$ cat config.mk
export PLATFORM = asap7
export DESIGN_NAME = flag_branch_sequencer
export DESIGN_NICKNAME = d
export VERILOG_FILES = /design/src/rtl/seq_pkg.sv /design/src/rtl/flag_branch_sequencer_branch_cond.sv /design/src/rtl/flag_branch_sequencer.sv
export SDC_FILE = /design/constraint.sdc
export NUM_CORES = 1
export LEC_CHECK = 0
export BUFFER_PORTS_ARGS = -buffer_cell BUFx2_ASAP7_75t_R
export CAP_MARGIN = 25
export CORE_MARGIN = 1
export CORE_UTILIZATION = 29
export CORNER = TC
export CTS_BUF_LIST = BUFx4_ASAP7_75t_R BUFx8_ASAP7_75t_R BUFx16f_ASAP7_75t_R
export CTS_CLUSTER_DIAMETER = 5
export DETAILED_ROUTE_END_ITERATION = 12
export PLACE_DENSITY_LB_ADDON = 0.08
export SLEW_MARGIN = 20
export SYNTH_ARGS = -nofsm -noshare
export SYNTH_HDL_FRONTEND = slang
export SYNTH_SLANG_ARGS = --single-unit
$ cat constraint.sdc
# times in ps, capacitances in fF
create_clock -name clk -period 580 [get_ports clk]
set_input_delay 29 -clock clk [delete_from_list [all_inputs] [get_ports clk]]
set_output_delay 29 -clock clk [all_outputs]
set_load 5 [all_outputs]
$ cat src/rtl/seq_pkg.sv
// -----------------------------------------------------------------------------
// seq_pkg
// Shared definitions for flag_branch_sequencer and branch_cond:
//   - sequencer state enumeration
//   - opcode class field values and the HLT opcode
//   - jump condition codes (COND_ALWAYS .. COND_NEVER)
//   - the two ALU operation codes the sequencer itself refers to
// -----------------------------------------------------------------------------
package seq_pkg;

  localparam int OPCODE_W = 6;
  localparam int ADDR_W   = 8;
  localparam int ALU_OP_W = 4;

  typedef enum logic [2:0] {
    ST_FETCH       = 3'd0,
    ST_DECODE      = 3'd1,
    ST_EXEC_ALU    = 3'd2,
    ST_JMP_OPERAND = 3'd3,
    ST_JMP_RESOLVE = 3'd4,
    ST_HALT        = 3'd5
  } state_e;

  // Opcode class lives in the top two opcode bits.
  localparam logic [1:0] CLASS_ALU = 2'b00;
  localparam logic [1:0] CLASS_JMP = 2'b01;

  localparam logic [OPCODE_W-1:0] OP_HLT = 6'b11_1111;

  // Jump condition codes, opcode bits [2:0] of a 01_0ccc instruction.
  localparam logic [2:0] COND_ALWAYS = 3'b000;
  localparam logic [2:0] COND_Z      = 3'b001;
  localparam logic [2:0] COND_NZ     = 3'b010;
  localparam logic [2:0] COND_C      = 3'b011;
  localparam logic [2:0] COND_NC     = 3'b100;
  localparam logic [2:0] COND_ODD    = 3'b101;
  localparam logic [2:0] COND_EVEN   = 3'b110;
  localparam logic [2:0] COND_NEVER  = 3'b111;

  // ALU_CHK is the idle ALU operation driven whenever no ALU instruction
  // executes; ALU_ADD is opcode 00_0000.
  localparam logic [ALU_OP_W-1:0] ALU_ADD = 4'h0;
  localparam logic [ALU_OP_W-1:0] ALU_CHK = 4'hF;

endpackage

$ cat src/rtl/flag_branch_sequencer_branch_cond.sv
// -----------------------------------------------------------------------------
// branch_cond
// Purely combinational jump-condition evaluator.
// Ports:
//   ccc      in  3  condition code (COND_* in seq_pkg)
//   i_zero   in  1  latched zero flag
//   i_carry  in  1  latched carry flag
//   i_odd    in  1  latched odd flag
//   taken    out 1  condition holds, jump should be taken
// -----------------------------------------------------------------------------
module branch_cond
  import seq_pkg::*;
(
  input  logic [2:0] ccc,
  input  logic       i_zero,
  input  logic       i_carry,
  input  logic       i_odd,
  output logic       taken
);

  always_comb begin
    // NOTE: default assignment first so every path drives taken; without it an
    // incomplete case would infer a latch.
    taken = 1'b0;
    unique case (ccc)
      COND_ALWAYS: taken = 1'b1;
      COND_Z:      taken = i_zero;
      COND_NZ:     taken = ~i_zero;
      COND_C:      taken = i_carry;
      COND_NC:     taken = ~i_carry;
      COND_ODD:    taken = i_odd;
      COND_EVEN:   taken = ~i_odd;
      COND_NEVER:  taken = 1'b0;
      default:     taken = 1'b0;
    endcase
  end

endmodule

$ cat src/rtl/flag_branch_sequencer.sv
// -----------------------------------------------------------------------------
// flag_branch_sequencer
// Instruction sequencer: fetches an opcode, drives the ALU op and flag-latch
// strobe for ALU instructions, and turns latched ALU flags into a PC load for
// conditional jumps. Sole driver of the ALU op select and flag-latch strobe.
//
// Optional feature: define FLAG_BRANCH_TRACE_EN to add o_taken_count, a
// saturating count of taken jumps.
//
// Ports:
//   clk, rst_n     clock (rising edge), async active-low reset
//   clk_en         step enable; state and registers hold while low
//   i_opcode       instruction register contents, valid from DECODE on
//   i_operand      jump target from memory, valid in JMP_OPERAND
//   i_zero/i_carry/i_odd  latched ALU flags
//   o_ir_load      load instruction register          (FETCH)
//   o_pc_inc       increment PC                        (FETCH, JMP_OPERAND)
//   o_pc_load      load PC from o_pc_target            (JMP_RESOLVE, if taken)
//   o_pc_target    captured jump target
//   o_alu_op       ALU op select, ALU_CHK outside EXEC_ALU
//   o_latch_flags  ALU flag-latch strobe               (EXEC_ALU)
//   o_halted       sequencer in HALT
//   o_taken_count  [FLAG_BRANCH_TRACE_EN] saturating taken-jump count
// Strobes are Moore-decoded and are qualified with clk_en downstream.
// -----------------------------------------------------------------------------
module flag_branch_sequencer
  import seq_pkg::*;
#(
  parameter int OPCODE_WIDTH = OPCODE_W,
  parameter int ADDR_WIDTH   = ADDR_W,
  parameter int ALU_OP_WIDTH = ALU_OP_W
) (
  input  logic                    clk,
  input  logic                    rst_n,
  input  logic                    clk_en,
  input  logic [OPCODE_WIDTH-1:0] i_opcode,
  input  logic [ADDR_WIDTH-1:0]   i_operand,
  input  logic                    i_zero,
  input  logic                    i_carry,
  input  logic                    i_odd,
  output logic                    o_ir_load,
  output logic                    o_pc_inc,
  output logic                    o_pc_load,
  output logic [ADDR_WIDTH-1:0]   o_pc_target,
  output logic [ALU_OP_WIDTH-1:0] o_alu_op,
  output logic                    o_latch_flags,
  output logic                    o_halted
`ifdef FLAG_BRANCH_TRACE_EN
  ,
  output logic [15:0]             o_taken_count
`endif
);

  state_e                  state_q;
  // Only the low bits are needed after DECODE: ALU op, or condition code.
  logic [ALU_OP_WIDTH-1:0] opcode_q;
  logic [ADDR_WIDTH-1:0]   target_q;
  logic                    cond_taken;

  wire [1:0] op_class = i_opcode[OPCODE_WIDTH-1 -: 2];
  wire       is_jump  = (op_class == CLASS_JMP) && !i_opcode[3];

  always_ff @(posedge clk or negedge rst_n) begin
    // NOTE: sequential state uses non-blocking assignments so every register
    // samples pre-edge values regardless of statement order.
    if (!rst_n) begin
      state_q  <= ST_FETCH;
      opcode_q <= '0;
      target_q <= '0;
    end else if (clk_en || state_q == ST_HALT) begin
      unique case (state_q)
        ST_FETCH:  state_q <= ST_DECODE;
        ST_DECODE: begin
          opcode_q <= i_opcode[ALU_OP_WIDTH-1:0];
          if (op_class == CLASS_ALU)  state_q <= ST_EXEC_ALU;
          else if (is_jump)           state_q <= ST_JMP_OPERAND;
          else if (i_opcode == OP_HLT) state_q <= ST_HALT;
          else                        state_q <= ST_FETCH;
        end
        ST_EXEC_ALU: state_q <= ST_FETCH;
        ST_JMP_OPERAND: begin
          target_q <= i_operand;
          state_q  <= ST_JMP_RESOLVE;
        end
        ST_JMP_RESOLVE: state_q <= ST_FETCH;
        ST_HALT:        state_q <= ST_HALT;  // terminal until reset
        default:        state_q <= ST_FETCH;
      endcase
    end
  end

  branch_cond u_branch_cond (
    .ccc     (opcode_q[2:0]),
    .i_zero  (i_zero),
    .i_carry (i_carry),
    .i_odd   (i_odd),
    .taken   (cond_taken)
  );

  // Moore decode from the state register and registered opcode. Flags are
  // read only in JMP_RESOLVE, where o_latch_flags is never asserted.
  always_comb begin
    o_ir_load     = 1'b0;
    o_pc_inc      = 1'b0;
    o_pc_load     = 1'b0;
    o_alu_op      = ALU_CHK;
    o_latch_flags = 1'b0;
    unique case (state_q)
      ST_FETCH: begin
        o_ir_load = 1'b1;
        o_pc_inc  = 1'b1;
      end
      ST_EXEC_ALU: begin
        o_latch_flags = 1'b1;
        o_alu_op      = opcode_q;
      end
      ST_JMP_OPERAND: o_pc_inc  = 1'b1;
      ST_JMP_RESOLVE: o_pc_load = cond_taken;
      default: ;
    endcase
  end

  assign o_pc_target = target_q;
  assign o_halted    = (state_q == ST_HALT);

`ifdef FLAG_BRANCH_TRACE_EN
  always_ff @(posedge clk or negedge rst_n) begin
    if (!rst_n) begin
      o_taken_count <= '0;
    end else if (clk_en && o_pc_load && o_taken_count != 16'hFFFF) begin
      o_taken_count <= o_taken_count + 16'd1;
    end
  end
`endif

endmodule
==> results.cfg <==
[die]
fp.dieW_um = 8.64
fp.dieH_um = 8.64
io_pins = 37
start_util = 0.300
dieArea_um2 = 74.7
core_um2 = 42.7
row_count = 24

[cells_and_area]
antenna_cells = 0
final_nets = 172
fill_cells = 240
areaGrowthSynthToFinish_pct = 37.7
seqCellArea_um2 = 5.69
fin_area_um2 = 17.6
drive_above_1_share = 0.457
multi_input_area_um2 = 5.45

[synth]
synth_area_um2 = 12.8
ys_ff_latch = 15
synth.avg_cell_area_um2 = 0.135
synth_cell_type_count = 25
yosysSeqAreaShare = 0.444
synthCells = 95
yosys_warnings = 1

[sta]
worst_slack_ps = 283
rsz0062_at_grt = false
min_period_ps = 297
timing.fmax_mhz = 3360
hold_slack_ps = 1.23
setup_viol = 0
worstMarginPinSlew_ps = 136
hold_violations = 0
fin_crit_sh = 0.512
fin_skew_ps = 2.07
finalSetupTns_ps = 0
slew_headroom = 0.576
drv_slew = 0

[clocking]
post-cts-setup-buffers = 0
cts_sinks = 15
cts_tree = done
hold_buffers = 5
clkTransAtPathRegs_ps = 19
cts_root_buf = BUFx4
clk_latency_ps = 50
cts_made_buffers = 3
h-tree-depth = 1
post_cts_resized = 0
cts.path.max_buffers = 2

[power_and_ir_drop]
power.leakage_nw = 11.8
seq_power_share = 0.368
p_sw_frac = 0.415
pwr-share-comb = 0.517
peakVddDrop_mv = 1.30
power_frac_clock = 0.115
finalPower_uw = 195
power_density_nw_per_um2 = 11100
p_switching_uw = 81.0
p_int_uw = 114

[worst_setup_path]
r2r_end = o_pc_target[5]
crit_path_max_fanout = 6
start_kind = register
crit_path_end_kind = primary output
worst_ep_arrival_time_ps = 268
reg2reg_depth = 4
crit_required_ps = 551
r2r_slack_ps = 330
crit_end = o_pc_load
r2r_start = state_q[2]
crit_start = opcode_q[0]
timing_worst_setup_path_type = reg -> out

[place]
routabilityCongestion = 0.482
place_area_um2 = 16.6
port-buffer-count = 36
dp_worst_setup_slack_ps = 332
dpl.hpwl_um = 202

[global_route]
overflow = 0
grt.total_usage = 0.0444
grt_pass1_wl_um = 422
grt_pass1_vias = 963
grt_max_degree = 17

[detailed_routing]
via_per_inst = 4.98
wl_per_cell_um = 1.29
drtIter0Drc = 1
first_pass_iters = 2
drc = 0
detail-route-antenna-nets = 0
wl_um = 257
vias = 992

[flow_run]
cap_violations = 0

[run_status]
status = completed

[worst_hold_path]
hp-class = in -> reg
-- power groups by stage --
stage | Combinational, mW | Sequential, mW | Clock [mW]
after global routing | 0.106 | 0.0733 | 0.0239
after detailed placement | 0.101 | 0.0728 | 0
after CTS | 0.102 | 0.0720 | 0.0232
final | 0.101 | 0.0717 | 0.0224
after global placement | 0.100 | 0.0729 | 0
after floorplan | 0.0907 | 0.0658 | 0
-- cells by family after synthesis --
group | synth area share
AOI/OAI and AO/OA | 0.185
other | 0.00342
DFF | 0.444
and+or+nand+nor | 0.229
xor gates and xnor gates | 0.0125
buffers and inverters | 0.126
-- registers in the layout, summed over array words and instances, names as in the netlist --
register,count
state_q,3
o_pc_target,8
opcode_q,4
-- how the worst min path moves through the flow --
stage,startpoint,to,slack (ps),cells after the start
finish,i_operand[2],o_pc_target[2],1,2
global route,i_operand[4],o_pc_target[4],0.006,2
global placement,rst_n,o_pc_target[5],40,1
detailed placement,rst_n,o_pc_target[6],40,1
CTS,i_operand[7],o_pc_target[7],0.05,2
floorplan,rst_n,o_pc_target[0],8,0
-- area by class of cell --
cell class,instances,share of cell area
timing repair buffer,45,0.186
clock buffer,4,0.0232
sequential,15,0.323
inverter,17,0.0422
tap,48,0.0794
multi-input combinational,55,0.309
tie,15,0.0372
-- worst max-delay path: stages (launching register included) --
cell and delay, ps:
DFFASRHQNx1 86, NOR2x1 18, AO221x1 26, AO21x1 17
AND5x1 42, BUFx2 29
-- metal layers --
layer,vias up,global-route usage,routed length [um]
M7,-,0,0
M6,0,0,0
M5,0,0.0279,17
M4,21,0.0163,19
M3,58,0.0818,114
M2,515,0.0926,105
M1,398,-,-
-- Yosys cell counts (all sizes together) --
cell,instances,area (um^2)
OR3,2,0.175
AO221,1,0.146
AO21,3,0.262
DFFASRHQN,15,5.69
TIEHI,1,0.0437
OA211,1,0.117
XNOR2,1,0.160
OAI21,1,0.117
OR4,1,0.117
OA21,14,1.43
AND3,6,0.525
NOR2,2,0.175
NAND2,18,1.63
OA22,1,0.146
OAI22,1,0.146
AND5,1,0.117
AND2,1,0.0875
AND4,1,0.102
BUF,7,0.875
INV,17,0.744
-- cell usage in the layout (no fill, tap or decap) --
cell type / instances
BUFx2: 45
INVx1: 17
NAND2x1: 17
DFFASRHQNx1: 15
TIEHIx1: 15
OA21x2: 14
AND3x1: 6
BUFx4: 4
AO21x1: 3
NOR2x1: 2
OR3x1: 2
XNOR2x2: 1
AND2x2: 1
OAI21x1: 1
AO221x1: 1
AND5x1: 1
AND4x1: 1
NAND2x2: 1
OR4x2: 1
OA211x2: 1
OAI22x1: 1
OA22x2: 1
-- metrics by stage --
step                cells   util
floorplan             109      -
global placement      186  0.388
detailed placement    186  0.388
CTS                   195  0.406
global route          199  0.413
finish                199  0.413
Note: power is estimated with default switching activity, not from simulation.
